**src/rtl/ins_fetch.sv**
```systemverilog
// 8051 instruction fetch stage: program counter, byte-wide ROM req/ack reader,
// decoder hand-off with read_en pulse, and an illegal-opcode watchdog.
module ins_fetch #(
  parameter logic [15:0] RESET_PC = 16'h0000,
  parameter int unsigned TIMEOUT  = 15
) (
  input  logic        clk,
  input  logic        rst,
  input  logic        fetch_en,
  output logic        rom_req,
  output logic [15:0] rom_addr,
  input  logic        rom_ack,
  input  logic [7:0]  rom_data,
  input  logic        id_ready,
  output logic [7:0]  instruction,
  output logic [15:0] pc_out,
  output logic        read_en,
  input  logic        pc_load,
  input  logic [15:0] pc_new,
  output logic        ill_op
);

  typedef enum logic [2:0] {
    IDLE    = 3'd0,
    FETCH   = 3'd1,
    HOLD    = 3'd2,
    ISSUE   = 3'd3,
    WAIT_PC = 3'd4
  } state_t;

  localparam logic [7:0] CNT_LAST = 8'(TIMEOUT - 1);

  state_t      state_q, state_d;
  logic [15:0] pc_q, pc_d;
  logic        rom_req_q, rom_req_d;
  logic [15:0] rom_addr_q, rom_addr_d;
  logic [7:0]  instruction_q, instruction_d;
  logic [15:0] pc_out_q, pc_out_d;
  logic        read_en_q, read_en_d;
  logic        ill_op_q, ill_op_d;
  logic        pend_vld_q, pend_vld_d;
  logic [15:0] pend_pc_q, pend_pc_d;
  logic [7:0]  cnt_q, cnt_d;

  // A live pc_load always overrides an older pending redirect.
  logic        redir_hit;
  logic [15:0] redir_pc;
  logic        wait_exit;
  logic [15:0] wait_nxt;

  always_comb begin
    state_d       = state_q;
    pc_d          = pc_q;
    rom_req_d     = rom_req_q;
    rom_addr_d    = rom_addr_q;
    instruction_d = instruction_q;
    pc_out_d      = pc_out_q;
    read_en_d     = 1'b0;
    ill_op_d      = 1'b0;
    pend_vld_d    = pend_vld_q;
    pend_pc_d     = pend_pc_q;
    cnt_d         = cnt_q;
    redir_hit     = pc_load || pend_vld_q;
    redir_pc      = pc_load ? pc_new : pend_pc_q;
    wait_exit     = 1'b0;
    wait_nxt      = pc_q;

    case (state_q)
      IDLE: begin
        if (fetch_en) begin
          state_d    = FETCH;
          rom_req_d  = 1'b1;
          rom_addr_d = pc_q;
        end
      end

      FETCH: begin
        if (rom_req_q && rom_ack) begin
          if (redir_hit) begin
            // Stale byte is dropped; re-request at the redirect target.
            rom_addr_d = redir_pc;
            pc_d       = redir_pc;
            pend_vld_d = 1'b0;
          end else begin
            rom_req_d     = 1'b0;
            instruction_d = rom_data;
            pc_out_d      = rom_addr_q;
            if (id_ready) begin
              state_d   = ISSUE;
              read_en_d = 1'b1;
            end else begin
              state_d = HOLD;
            end
          end
        end else if (pc_load) begin
          pend_vld_d = 1'b1;
          pend_pc_d  = pc_new;
        end
      end

      HOLD: begin
        if (pc_load) begin
          pend_vld_d = 1'b1;
          pend_pc_d  = pc_new;
        end
        if (id_ready) begin
          state_d   = ISSUE;
          read_en_d = 1'b1;
        end
      end

      ISSUE: begin
        if (pc_load) begin
          pend_vld_d = 1'b1;
          pend_pc_d  = pc_new;
        end
        state_d = WAIT_PC;
        cnt_d   = 8'd0;
      end

      WAIT_PC: begin
        if (redir_hit) begin
          wait_exit = 1'b1;
          wait_nxt  = redir_pc;
        end else if (cnt_q == CNT_LAST) begin
          wait_exit = 1'b1;
          wait_nxt  = pc_out_q + 16'd1;
          ill_op_d  = 1'b1;
        end else begin
          cnt_d = cnt_q + 8'd1;
        end

        if (wait_exit) begin
          pc_d       = wait_nxt;
          pend_vld_d = 1'b0;
          if (fetch_en) begin
            state_d    = FETCH;
            rom_req_d  = 1'b1;
            rom_addr_d = wait_nxt;
          end else begin
            state_d = IDLE;
          end
        end
      end

      default: state_d = IDLE;
    endcase
  end

  always_ff @(posedge clk or posedge rst) begin
    if (rst) begin
      state_q       <= IDLE;
      pc_q          <= RESET_PC;
      rom_req_q     <= 1'b0;
      rom_addr_q    <= RESET_PC;
      instruction_q <= 8'h00;
      pc_out_q      <= RESET_PC;
      read_en_q     <= 1'b0;
      ill_op_q      <= 1'b0;
      pend_vld_q    <= 1'b0;
      pend_pc_q     <= 16'h0000;
      cnt_q         <= 8'd0;
    end else begin
      state_q       <= state_d;
      pc_q          <= pc_d;
      rom_req_q     <= rom_req_d;
      rom_addr_q    <= rom_addr_d;
      instruction_q <= instruction_d;
      pc_out_q      <= pc_out_d;
      read_en_q     <= read_en_d;
      ill_op_q      <= ill_op_d;
      pend_vld_q    <= pend_vld_d;
      pend_pc_q     <= pend_pc_d;
      cnt_q         <= cnt_d;
    end
  end

  assign rom_req     = rom_req_q;
  assign rom_addr    = rom_addr_q;
  assign instruction = instruction_q;
  assign pc_out      = pc_out_q;
  assign read_en     = read_en_q;
  assign ill_op      = ill_op_q;

endmodule

```
**config.mk**
```make
export PLATFORM = asap7
export DESIGN_NAME = ins_fetch
export DESIGN_NICKNAME = d
export VERILOG_FILES = /design/src/rtl/ins_fetch.sv
export SDC_FILE = /design/constraint.sdc
export NUM_CORES = 1
export LEC_CHECK = 0
export BUFFER_PORTS_ARGS = -buffer_cell BUFx2_ASAP7_75t_R
export CORE_MARGIN = 1.2
export CORE_UTILIZATION = 64
export CORNER = BC
export DETAILED_ROUTE_END_ITERATION = 7
export GPL_ROUTABILITY_DRIVEN = 0
export HOLD_SLACK_MARGIN = 15.0
export PLACE_DENSITY = 0.88
export SLEW_MARGIN = 15
export SYNTH_ARGS = -nofsm -noshare
export SYNTH_HDL_FRONTEND = slang
export SYNTH_SLANG_ARGS = --single-unit
export TNS_END_PERCENT = 5
```
**constraint.sdc**
```tcl
# times in ps, capacitances in fF
create_clock -name clk -period 330 [get_ports clk]
set_input_delay 49.5 -clock clk [delete_from_list [all_inputs] [get_ports clk]]
set_output_delay 49.5 -clock clk [all_outputs]
set_load 3 [all_outputs]
```
After elaboration in Yosys (flattened, before gate mapping)

Cells that the tools add are included.

Output and inout port bits: 43
Input bits: 30
Register bits: 87

Equal/unequal tests: 16
Add/subtract/negate cells: 2
Muxes and demuxes: 43
Reductions and logical operators: 17
Bitwise operators: 1

Operators by type and width:

| operator                                            | number |
|---|---|
| two-way mux 16 bit                                  | 10 |
| one-hot mux 16 bit (2 select lines)                 | 2 |
| one-hot mux 16 bit (3 select lines)                 | 1 |
| inequality test 2 bit, second input constant        | 10 |
| two-way mux 1 bit                                   | 18 |
| adder 16 x 1 -> 16 bit, second input constant       | 1 |
| two-way mux 8 bit                                   | 2 |
| one-hot mux 8 bit (2 select lines)                  | 1 |
| two-way mux 3 bit                                   | 5 |
| one-hot mux 3 bit (5 select lines)                  | 1 |
| AND reduction 3 bit                                 | 3 |
| adder 8 x 1 -> 8 bit, second input constant         | 1 |
| equality test 8 x 4 -> 1 bit, second input constant | 1 |
| AND reduction 4 bit                                 | 2 |
| equality test 3 x 2 -> 1 bit, second input constant | 2 |
| one-hot mux 1 bit (3 select lines)                  | 2 |
| AND reduction 6 bit                                 | 1 |
| nonzero test 2 bit                                  | 3 |
| nonzero test 3 bit                                  | 2 |
| AND reduction 5 bit                                 | 1 |
| equality test 3 x 1 -> 1 bit, second input constant | 1 |
| equality test 3 bit, second input constant          | 1 |
| zero test 3 bit                                     | 1 |
| inequality test 3 bit, second input constant        | 1 |
| other kinds (6)                                     | 6 |

Logic depth before layout (Yosys ltp)

Gate-level depths: netlist of the first run.

Word-level depth: 6
Mapped depth: 9
Gate-level depth less buffers: 6

Worst setup path after synthesis of the first run

No wires, ideal clock.

Kind: input to register
Start point: input port pc_load
End point: register rom_addr_q[11] (netlist: rom_addr[11])
Arrival time: 200.0 ps
Path slack: 115.2 ps
Data required time: 315.3 ps
Cell stages on the path: 7
Library setup time: 14.7 ps
Cells stage by stage: BUFx3 INVx2 AND4x2 AOI22x1 NAND2x2 BUFx12f OA31x2

Cells in the longest elaborated chain, start to end: 5

Ends and longest elaborated chain:

| item                                                                              | RTL line | RTL |
|---|---|---|
| start: declaration                                                                | 18       | `input logic pc_load,` |
| two-way mux 16 bit / logical OR 1 bit (equally long branches)                     | --       |  |
| two-way mux 16 bit / two-way mux 1 bit (equally long branches)                    | 122      | `if (redir_hit) begin` |
| two-way mux 16 bit / two-way mux 1 bit (equally long branches)                    | 136, 68  |  |
| two-way mux 16 bit / inequality test 2 bit (equally long branches)                | --       |  |
| one-hot mux 16 bit (3 select lines) / AND reduction 6 bit (equally long branches) | --       |  |
| end signal: assignment                                                            | 167      | `rom_addr_q <= rom_addr_d;` |
| end: declaration                                                                  | 36       | `logic [15:0] rom_addr_q, rom_addr_d;` |

Parallel ways exist; a longest one is shown, timed or not. The select of a mux whose other input is x is not followed.
A chain may end at the register's enable or synchronous reset.

Final worst setup path of the first run

Start point: register state_q[0]
End point: register pc_q[14]

Cells in the longest elaborated chain, start to end: 3

Ends and longest elaborated chain:

| item                                                                                | RTL line | RTL |
|---|---|---|
| start: declaration                                                                  | 33       | `state_t state_q, state_d;` |
| start signal: assignment                                                            | 164      | `state_q <= state_d;` |
| equality test 3 x 1 -> 1 bit / equality test 3 bit (equally long branches)          | 68       | `case (state_q)` |
| inequality test 2 bit (no source line) / nonzero test 2 bit (equally long branches) | --       |  |
| AND reduction 4 bit (no source line)                                                | --       |  |
| end signal: assignment                                                              | 165      | `pc_q <= pc_d;` |
| end: declaration                                                                    | 34       | `logic [15:0] pc_q, pc_d;` |

Parallel ways exist; a longest one is shown, timed or not.

==> results of run 1 <==
layer usage:
| metal | vias up | wire length (µm) | GRT usage (%) |
|---|---|---|---|
| M7 | - | 0 | 0 |
| M5 | 0 | 40 | 2.86 |
| M4 | 52 | 301 | 3.15 |
| M6 | 0 | 0 | 0 |
| M1 | 2183 | - | - |
| M2 | 3191 | 585 | 28.9 |
| M3 | 576 | 796 | 20.8 |
cell type report:
| type | instances | area, µm² | share of cell area (%) |
|---|---|---|---|
| clock buffer | 15 | 1.92 | 2.12 |
| clock inverter | 1 | 0.0875 | 0.0964 |
| timing repair buffer | 88 | 6.71 | 7.39 |
| tap | 80 | 2.33 | 2.57 |
| inverter | 71 | 3.16 | 3.49 |
| sequential | 87 | 33.0 | 36.3 |
| multi-input combinational | 368 | 39.8 | 43.8 |
| tie | 87 | 3.81 | 4.19 |
registers in the layout (all words and copies together), names as in the netlist:
name and cells:
pc_out 16, pc_q 16, pend_pc_q 16, rom_addr 16
cnt_q 8, instruction 8, state_q 3, ill_op 1
pend_vld_q 1, read_en 1, rom_req 1
synthesized netlist by cell type (4+ instances only):
library cell	count	area [µm²]
AND3x1	9	0.787
OA22x2	13	1.90
OR4x1	11	1.12
DFFASRHQNx1	87	33.0
AND4x1	7	0.714
AO21x1	60	5.25
AO22x1	7	0.919
OA21x2	48	4.90
OR3x1	36	3.15
OAI21x1	4	0.467
OR2x2	6	0.525
BUFx3	4	0.350
AOI22x1	8	1.17
BUFx4f	6	0.700
INVx1	68	2.97
AND2x2	26	2.27
OAI22x1	8	1.17
AOI21x1	17	1.98
XNOR2x2	5	0.802
XOR2x2	4	0.642
AO32x1	13	1.52
OA31x2	11	2.41
NOR2x1	25	2.19
NAND2x1	29	2.54
BUFx2	26	1.90
logic make-up after synthesis:
logic type             after synthesis  share of synthesized area (%)
buffers and inverters              111                           8.54
flip-flops                          87                           41.4
XOR/XNOR                             9                           1.81
AO/OA/AOI/OAI                      200                           29.5
other                                1                         0.0550
AND/OR/NAND/NOR                    159                           18.6
worst paths after layout:
kind,from,endpoint,cells past startpoint
hold reg to reg,pend_pc_q[14]$_DFFE_PP0P_,pend_pc_q[14]$_DFFE_PP0P_,1
min in group asynchronous,rst,cnt_q[7]$_DFFE_PP0P_,3
hold / removal,id_ready,read_en$_DFF_PP0_,3
max in group asynchronous,rst,pend_pc_q[10]$_DFFE_PP0P_,3
setup / recovery,state_q[0]$_DFFE_PP0P_,pc_q[14]$_DFFE_PP0P_,5
setup reg to reg,state_q[0]$_DFFE_PP0P_,pc_q[14]$_DFFE_PP0P_,5
tightest hold or removal path, stage by stage:
cell	delay (ps)
BUFx2	10
AND2x2	13
AND2x2	13
power by group:
group / switching (µW) / total [µW] / internal, µW
Combinational: 843 / 1590 / 745
Clock: 131 / 276 / 145
Sequential: 151 / 829 / 678
Total: 1120 / 2690 / 1570
what timing repair did:
| action | CTS | global route |
|---|---|---|
| hold buffers | 8 | 0 |
| hold endpoints to repair | 8 | 0 |
| gates resized for setup | 0 | 0 |
metrics by stage:
stage / util (%) / hold WS (ps) / total power [µW]
2_1_floorplan: - / 37.1 / 2220
3_3_place_gp: 73.6 / 38.5 / 2370
3_5_place_dp: 73.6 / 38.8 / 2400
4_1_cts: 75.7 / 22.9 / 2670
5_1_grt: 75.9 / 21.4 / 2780
6_report: 75.9 / 23.8 / 2690
==> summary.txt, run 1 <==
Global routing
  – Via count of the first global-routing pass: 5343
  – Largest net degree at the start of global routing: 88
  – Wire length of the first global-routing pass: 2690 µm
  – Global router's overall resource usage: 11.3%
  – GR Overflow Total: 0

Detailed routing
  – Number of iterations in the first detailed-routing pass: 6
  – Vias per cell: 7.53
  – Detail-routed net length per standard cell: 2.16 µm
  – Via count of the routed design: 6002
  – Wirelength, routed: 1720 µm
  – Drt initial violations: 190
  – Number of nets with antenna violations after routing: 0
  – DRC: 0

Logic synthesis
  – Average cell area after synthesis: 0.140 µm²
  – Total number of yosys warnings: 1
  – Gate count after technology mapping: 567
  – Number of distinct standard cells referenced by the synthesized netlist: 42
  – Post-synthesis register bit count: 87
  – Mapped cell area: 79.6 µm²
  – Sequential element share of the synthesized area: 41.4%
  – Prevailing post-synth register cell: DFFASRHQNx1
  – Asr flop ratio synth: 100%

Power and ir drop
  – Leakage power: 0.0441 µW
  – Maximum vdd drop: 18100 µV
  – Power density relative to cell area: 29700 nW/µm²

Setup path
  – Crit-path cells: INVx2 > AND3x1 > AO221x1 > NOR2x2 > OA22x2
  – Critical Path Slowest Stage Cell: AO221x1
  – Kind of cell adding the most delay to the critical path: compound AO/OA/AOI/OAI gates
  – R2r setup slk: 31 ps
  – Endpoint required time on the critical path: 374 ps
  – Crit start category: flip-flop
  – Start-to-end type of the worst setup path: flip-flop to flip-flop
  – Highest fanout seen on the critical path: 19
  – Type of destination of the critical path: flip-flop
  – CP bufs+invs: 1
  – Largest stage delay on the critical path: 74 ps
  – Data arrival at the endpoint of the critical path: 344 ps

STA
  – Final critical-path required period: 299 ps
  – Fin Setup TNS: 0 ps
  – Max Fclk: 3340 MHz
  – Post-route fraction of the period consumed by the critical path: 90.7%
  – Max transition margin: 60.4%
  – Hold violation count in the final report: 0
  – Worst Tran Pin Value: 127 ps
  – RSZ-0062 raised after global routing: no
  – Pins Over Slew Limit: 0
  – Setup ws final: 30.6 ps
  – Final setup viols: 0
  – Worst clock skew on the final layout: 3.41 ps

Die
  – Die extent in y: 13.6 µm
  – Area of the die: 184 µm²
  – Count of standard-cell rows: 40
  – Boundary Pins: 73
  – Die Wd: 13.6 µm
  – Starting utilization of the core area: 66.6%
  – Placeable core region: 120 µm²

CTS
  – CTS tree: built
  – Latest clock arrival within the worst-skew pair: 48 ps
  – Number of CTS-inserted buffers: 9
  – Maximum level of the CTS H-tree: 3
  – Maximum number of buffers from clock root to sink: 2
  – Clock transition at the register clock pins on the worst setup and hold paths after CTS: 19 ps
  – Clock Sinks: 87
  – Clock tree root buffer cell: BUFx4
  – Post-CTS setup buffers: 0

Final layout
  – Area added between synthesis and finish: 14.1%
  – Commonest cells after routing, fill and taps aside: DFFASRHQNx1, TIEHIx1, BUFx2
  – Nets: 742
  – Final-layout fill cell count: 578
  – Post-Layout Inst Area: 90.8 µm²
  – Final std cells w/o fill: 797
  – Fraction of layout cells with a size suffix above 1: 32.4%
  – Number of diodes added for antenna fixing: 0

Run
  – Number of max-capacitance violations reported: 0

Placed design
  – Pre-CTS WS: 42.8 ps
  – Number of port buffers: 72
  – Cell count after placement: 772
  – Post-place instance area: 88.0 µm²
  – Detail Placement HPWL: 1260 µm

Worst hold path
  – Worst min path class: input pin to flip-flop

Status
  – Run status: finished clean
(Power assumes the default switching activity.)
==> run 2, diff against run 1 <==
--- a/config.mk
+++ b/config.mk
@@ -5,14 +5,15 @@
 export SDC_FILE = /design/constraint.sdc
 export NUM_CORES = 1
 export LEC_CHECK = 0
-export BUFFER_PORTS_ARGS = -buffer_cell BUFx2_ASAP7_75t_R
+export BUFFER_PORTS_ARGS = -buffer_cell BUFx4_ASAP7_75t_R
 export CORE_MARGIN = 1.2
-export CORE_UTILIZATION = 64
+export CORE_UTILIZATION = 50
 export CORNER = BC
+export CTS_CLUSTER_SIZE = 8
 export DETAILED_ROUTE_END_ITERATION = 7
 export GPL_ROUTABILITY_DRIVEN = 0
 export HOLD_SLACK_MARGIN = 15.0
-export PLACE_DENSITY = 0.88
+export PLACE_DENSITY = 0.72
 export SLEW_MARGIN = 15
 export SYNTH_ARGS = -nofsm -noshare
 export SYNTH_HDL_FRONTEND = slang
==> run 2 against run 1 <==
Die area increased by 23%. Cell count is 1.0% higher. Clock-buffer cell count shrank 3. Sequential share of layout area fell by 0.70 points. Clock skew rose by 0.43 ps. Worst hold slack worse by 6.5 ps. Core utilization fell by 16 points. Fmax is 2.2% higher. Global-route usage decreased by 1.8 points. Cell area rose by 2.0%. Highest routed layer is now M6.
==> summary.txt, run 2 (synthesized netlist as in run 1, its figures left out) <==
Global routing
  – Wire length of the first global-routing pass: 2780 µm (+3.5%)
  – Largest net degree at the start of global routing: 88 (unchanged)
  – Global router's overall resource usage: 9.49% (-1.8 points)
  – GR Overflow Total: 0 (unchanged)
  – Via count of the first global-routing pass: 5360 (+0.32%)

Setup path
  – Start-to-end type of the worst setup path: flip-flop to flip-flop
  – Critical register-to-register path endpoint: pc_q[12]$_DFFE_PP0P_
  – Critical Path Slowest Stage Cell: AO221x1
  – Depth of the most critical reg-to-reg path: 5 (unchanged)
  – Crit-path cells: AND5x2 > NAND2x1 > AO221x1 > NOR2x2 > OA22x2
  – Type of destination of the critical path: flip-flop
  – RR Startpoint: cnt_q[0]$_DFFE_PP0P_
  – CP startpoint: cnt_q[0]$_DFFE_PP0P_
  – Data arrival at the endpoint of the critical path: 337 ps (-6 ps)
  – Worst setup path end: pc_q[12]$_DFFE_PP0P_
  – Largest stage delay on the critical path: 76 ps (+2 ps)
  – Crit start category: flip-flop
  – Endpoint required time on the critical path: 374 ps (about the same)
  – Highest fanout seen on the critical path: 19 (unchanged)
  – R2r setup slk: 37 ps (+6 ps)

Final layout
  – Number of diodes added for antenna fixing: 0 (unchanged)
  – Fraction of layout cells with a size suffix above 1: 32.0% (-0.38 points)
  – Nets: 738 (-0.54%)
  – Area added between synthesis and finish: 16.3%
  – Commonest cells after routing, fill and taps aside: DFFASRHQNx1, TIEHIx1, BUFx4

Detailed routing
  – Number of iterations in the first detailed-routing pass: 5 (-1)
  – DRC: 0 (unchanged)
  – Detail-routed net length per standard cell: 2.18 µm (+0.62%)
  – Drt initial violations: 210 (+11%)
  – Number of nets with antenna violations after routing: 0 (unchanged)
  – Detail Route M3 WL: 815 µm (+2.4%)
  – Vias per cell: 7.30 (-3.0%)
  – Via count of the routed design: 5878 (-2.1%)
  – Wirelength, routed: 1750 µm (+1.6%)
  – Wl on M2: 684 µm (+17%)
  – M4 WL post-DR: 209 µm (-31%)
  – Top routing layer in use: M6

Die
  – Die Wd: 15.0 µm (+11%)
  – Boundary Pins: 73 (unchanged)
  – Placeable core region: 156 µm² (+30%)
  – Count of standard-cell rows: 46 (+15%)
  – Area of the die: 225 µm² (+23%)
  – Starting utilization of the core area: 51.1% (-15 points)
  – Die extent in y: 15.0 µm (+11%)

STA
  – Pins Over Slew Limit: 0 (unchanged)
  – RSZ-0062 raised after global routing: no
  – Worst Tran Pin Value: 154 ps (+27.2 ps)
  – Hold violation count in the final report: 0 (unchanged)
  – Fin Setup TNS: 0 ps (unchanged)
  – Max Fclk: 3410 MHz (+2.2%)
  – Final critical-path required period: 293 ps (-6.42 ps)
  – Worst clock skew on the final layout: 3.84 ps (+0.430 ps)
  – Hold_ws: 17.3 ps (-6.52 ps)
  – Final setup viols: 0 (unchanged)
  – Max transition margin: 51.9% (-8.5 points)
  – Post-route fraction of the period consumed by the critical path: 88.8% (-1.9 points)

CTS
  – Maximum level of the CTS H-tree: 3 (unchanged)
  – Number of CTS-inserted buffers: 9 (unchanged)
  – Clock tree root buffer cell: BUFx4
  – Latest clock arrival within the worst-skew pair: 49 ps (about the same)
  – Clock transition at the register clock pins on the worst setup and hold paths after CTS: 21 ps (+2 ps)
  – Maximum number of buffers from clock root to sink: 2 (unchanged)
  – CTS tree: built
  – # resized after CTS: 0 (unchanged)
  – Clock Sinks: 87 (unchanged)

Run
  – Number of max-capacitance violations reported: 0 (unchanged)

Status
  – Run status: finished clean

Worst hold path
  – Worst min path class: input pin to flip-flop

Power and ir drop
  – Maximum vdd drop: 7490 µV (-58%)
  – Leakage power: 0.0462 µW (+4.8%)
  – Power density relative to cell area: 29500 nW/µm² (-0.64%)

Placed design
  – Number of port buffers: 72 (unchanged)
  – Detail Placement HPWL: 1270 µm (+1.2%)
-- run 2: cell count changes in the layout (fill, tap and decap cells not counted), sizes merged --
cell,delta
INV,+3
BUF,-7
-- run 2: critical path, delay by kind of cell, from the launching register on --
| kind | cells | cell delay [ps] |
|---|---|---|
| AND/OR/NAND/NOR | 3 | 109 |
| flip-flops | 1 | 65 |
| AO/OA/AOI/OAI | 2 | 106 |
-- run 2: how the worst min path moves through the flow --
stage          slack [ps]                          to  depth (start not counted)                startpoint
2_1_floorplan          37    rom_addr[10]$_DFFE_PP0P_                          1  rom_addr[10]$_DFFE_PP0P_
3_3_place_gp           38     rom_addr[9]$_DFFE_PP0P_                          1   rom_addr[9]$_DFFE_PP0P_
3_5_place_dp           39     rom_addr[9]$_DFFE_PP0P_                          1   rom_addr[9]$_DFFE_PP0P_
4_1_cts                16  instruction[7]$_DFFE_PP0P_                          2               rom_data[7]
5_1_grt                15  instruction[4]$_DFFE_PP0P_                          2               rom_data[4]
6_report               17  instruction[1]$_DFFE_PP0P_                          2               rom_data[1]
-- run 2: repair_timing --
| action | 4_1_cts | 5_1_grt |
|---|---|---|
| hold buffers | 0 | 3 |
| setup buffers | 0 | 0 |
| hold endpoints to repair | 0 | 3 |
-- run 2: stage by stage --
stage          util [%]  setup slack (ps)  instances  total power (µW)  cell area [µm²]
6_report           59.5              37.0        805              2730             92.5
5_1_grt            59.5              32.8        805              2820             92.5
4_1_cts            59.3              45.2        802              2730             92.3
3_5_place_dp       58.2              48.0        786              2480             90.6
3_3_place_gp       58.2              51.8        786              2460             90.6
2_1_floorplan         -               115        653              2220             83.3
-- run 2: cell type report --
| class | instances | area (µm²) |
|---|---|---|
| Timing Repair Buffer | 84 | 8.41 |
| Clock buffer | 12 | 1.40 |
| Sequential cell | 87 | 33.0 |
| Multi-Input combinational cell | 368 | 39.8 |
| Tie cell | 87 | 3.81 |
| Clock inverter | 4 | 0.335 |
| Tap cell | 92 | 2.68 |
| Inverter | 71 | 3.16 |
| Fill cell | 828 | 63.1 |
-- run 2: power breakdown --
group / internal (µW) / switching (µW) / total [µW]
logic: 804 / 845 / 1650
registers: 677 / 148 / 825
clock network: 111 / 143 / 253
total: 1590 / 1140 / 2730
-- run 2: per-layer routing --
| layer | vias up | global-route usage, % |
|---|---|---|
| M7 | - | 0 |
| M6 | 0 | 0 |
| M5 | 4 | 2.31 |
| M4 | 43 | 2.69 |
| M3 | 437 | 17.9 |
| M2 | 3219 | 23.7 |
| M1 | 2175 | - |
==> run 3, diff against run 2 <==
--- a/config.mk
+++ b/config.mk
@@ -13,6 +13,7 @@
 export DETAILED_ROUTE_END_ITERATION = 7
 export GPL_ROUTABILITY_DRIVEN = 0
 export HOLD_SLACK_MARGIN = 15.0
+export MAX_ROUTING_LAYER = M5
 export PLACE_DENSITY = 0.72
 export SLEW_MARGIN = 15
 export SYNTH_ARGS = -nofsm -noshare
==> run 3 against run 2 <==
Critical path depth stayed put. Clock power is 2% higher. Non-clock buffer count is 2 higher. Largest cell class unchanged. Register-to-register slack better by 3 ps. Cell area is 0.22% higher. Critical path type unchanged. Die area stayed put. Combinational power hardly changed. Worst setup slack better by 2.7 ps. Global-route usage is 2.9 points higher. Cell count is 0.25% higher. Highest routed layer is now M5.
==> summary.txt, run 3 (synthesized netlist as in run 1, its figures left out) <==
Status
  – Run status: finished clean

Setup path
  – Endpoint required time on the critical path: 375 ps (about the same)
  – Start-to-end type of the worst setup path: flip-flop to flip-flop
  – Highest fanout seen on the critical path: 19 (unchanged)
  – R2r setup slk: 40 ps (+3 ps)
  – Type of destination of the critical path: flip-flop
  – Data arrival at the endpoint of the critical path: 335 ps (-2 ps)
  – Crit start category: flip-flop

Final layout
  – Commonest cells after routing, fill and taps aside: DFFASRHQNx1, TIEHIx1, BUFx4
  – Finished Core Util: 59.6% (+0.13 points)
  – Final-layout fill cell count: 831 (+0.36%)
  – Area added between synthesis and finish: 16.5%
  – Fraction of layout cells with a size suffix above 1: 32.2% (+0.19 points)
  – Nets: 740 (+0.27%)
  – Number of diodes added for antenna fixing: 0 (unchanged)
  – Final std cells w/o fill: 807 (+0.25%)

Detailed routing
  – Detail-routed net length per standard cell: 2.17 µm (about the same)
  – Drt initial violations: 216 (+2.9%)
  – M4 WL post-DR: 214 µm (+2.4%)
  – DRC: 0 (unchanged)
  – Detail Route M3 WL: 816 µm (+0.12%)
  – Wirelength, routed: 1760 µm (+0.23%)
  – Number of iterations in the first detailed-routing pass: 4 (-1)
  – Number of nets with antenna violations after routing: 0 (unchanged)
  – Vias per cell: 7.35 (+0.67%)
  – Wl on M2: 681 µm (-0.44%)
  – Via count of the routed design: 5932 (+0.92%)

Power and ir drop
  – Final Power: 2730 µW (about the same)
  – Switching share of power: 41.7% (+0.079 points)
  – Leakage power: 0.0463 µW (+0.35%)
  – Seq pwr share: 30.2% (about the same)
  – Reported net switching power: 1140 µW (+0.23%)
  – Combinational power share: 60.3% (-0.2 points)
  – Cell-internal power: 1590 µW (about the same)
  – Clock power share: 9.4% (about the same)
  – Maximum vdd drop: 7850 µV (+4.7%)
  – Power density relative to cell area: 29400 nW/µm² (-0.18%)

CTS
  – Clock tree root buffer cell: BUFx4
  – CTS tree: built
  – Latest clock arrival within the worst-skew pair: 50 ps (about the same)
  – Clock transition at the register clock pins on the worst setup and hold paths after CTS: 21 ps (about the same)
  – Number of CTS-inserted buffers: 9 (unchanged)
  – Clock Sinks: 87 (unchanged)
  – # resized after CTS: 0 (unchanged)
  – Maximum number of buffers from clock root to sink: 2 (unchanged)
  – Maximum level of the CTS H-tree: 3 (unchanged)

Die
  – Die extent in y: 15.0 µm (unchanged)
  – Boundary Pins: 73 (unchanged)
  – Area of the die: 225 µm² (unchanged)
  – Count of standard-cell rows: 46 (unchanged)
  – Placeable core region: 156 µm² (unchanged)
  – Die Wd: 15.0 µm (unchanged)
  – Starting utilization of the core area: 51.1% (unchanged)

STA
  – Hold violation count in the final report: 0 (unchanged)
  – Worst Tran Pin Value: 109 ps (-44.8 ps)
  – Setup ws final: 39.7 ps (+2.69 ps)
  – Fin Setup TNS: 0 ps (unchanged)
  – Max transition margin: 65.9% (+14 points)
  – Final critical-path required period: 290 ps (-2.69 ps)
  – Pins Over Slew Limit: 0 (unchanged)
  – Post-route fraction of the period consumed by the critical path: 88.0% (-0.81 points)
  – Final setup viols: 0 (unchanged)
  – Worst clock skew on the final layout: 4.28 ps (+0.439 ps)
  – Max Fclk: 3440 MHz (+0.93%)
  – RSZ-0062 raised after global routing: no

Worst hold path
  – Worst min path class: input pin to flip-flop

Global routing
  – Wire length of the first global-routing pass: 2800 µm (+0.50%)
  – Global router's overall resource usage: 12.4% (+2.9 points)
  – Via count of the first global-routing pass: 5395 (+0.65%)
  – Largest net degree at the start of global routing: 44 (-50%)
  – GR Overflow Total: 0 (unchanged)

Run
  – Number of max-capacitance violations reported: 0 (unchanged)

Placed design
  – Number of port buffers: 72 (unchanged)
  – Detail Placement HPWL: 1300 µm (+1.8%)
  – Pre-CTS WS: 47.3 ps (-0.734 ps)
  – Cell count after placement: 787 (+0.13%)
==> run 3: final timing paths <==
path	startpoint	to	depth (start not counted)
worst max register to register	cnt_q[0]$_DFFE_PP0P_	pc_q[12]$_DFFE_PP0P_	5
worst min register to register	pend_pc_q[3]$_DFFE_PP0P_	pend_pc_q[3]$_DFFE_PP0P_	1
worst max-delay path	cnt_q[0]$_DFFE_PP0P_	pc_q[12]$_DFFE_PP0P_	5
min in group asynchronous	rst	read_en$_DFF_PP0_	3
worst min-delay path	rom_data[3]	instruction[3]$_DFFE_PP0P_	2
max in group asynchronous	rst	pend_pc_q[10]$_DFFE_PP0P_	4
==> run 3: metrics by stage <==
| step | area (µm²) | hold WS [ps] |
|---|---|---|
| floorplan | 83.3 | 37.1 |
| global placement | 90.7 | 38.7 |
| detailed placement | 90.7 | 38.9 |
| CTS | 92.5 | 16.0 |
| global route | 92.7 | 15.0 |
| finish | 92.7 | 17.6 |
==> run 3: repair_timing <==
item | CTS | global route
setup endpoints to repair | 0 | 0
hold buffers | 1 | 3
hold endpoints to repair | 6 | 3
setup buffers | 0 | 0
==> run 3: area by class of cell <==
type | count | area (µm²) | area share, %
Tie cell | 87 | 3.81 | 4.10
Timing Repair Buffer | 86 | 8.57 | 9.24
Clock buffer | 11 | 1.33 | 1.43
Sequential cell | 87 | 33.0 | 35.6
Tap cell | 92 | 2.68 | 2.89
Inverter | 71 | 3.16 | 3.41
Clock inverter | 5 | 0.452 | 0.487
Multi-Input combinational cell | 368 | 39.8 | 42.9
==> run 3: power by group through the flow <==
stage	Combinational, µW	Clock [µW]	Sequential (µW)
2_1_floorplan	1420	0	807
3_3_place_gp	1630	0	833
3_5_place_dp	1640	0	838
4_1_cts	1650	261	825
5_1_grt	1720	272	836
6_report	1650	258	825
==> run 3: worst max-delay path, stage by stage (launching register included) <==
cell,delay (ps)
DFFASRHQNx1,65
AND5x2,34
NAND2x1,29
AO221x1,75
NOR2x2,45
OA22x2,29
==> run 3: routing by layer <==
metal / part of all wire, % / vias up / track usage [%]
M1: - / 2179 / -
M2: 39 / 3245 / 23.5
M3: 46 / 467 / 18.1
M4: 12 / 41 / 2.53
M5: 2.5 / 0 / 2.42
M6: 0 / 0 / -
M7: 0 / - / -
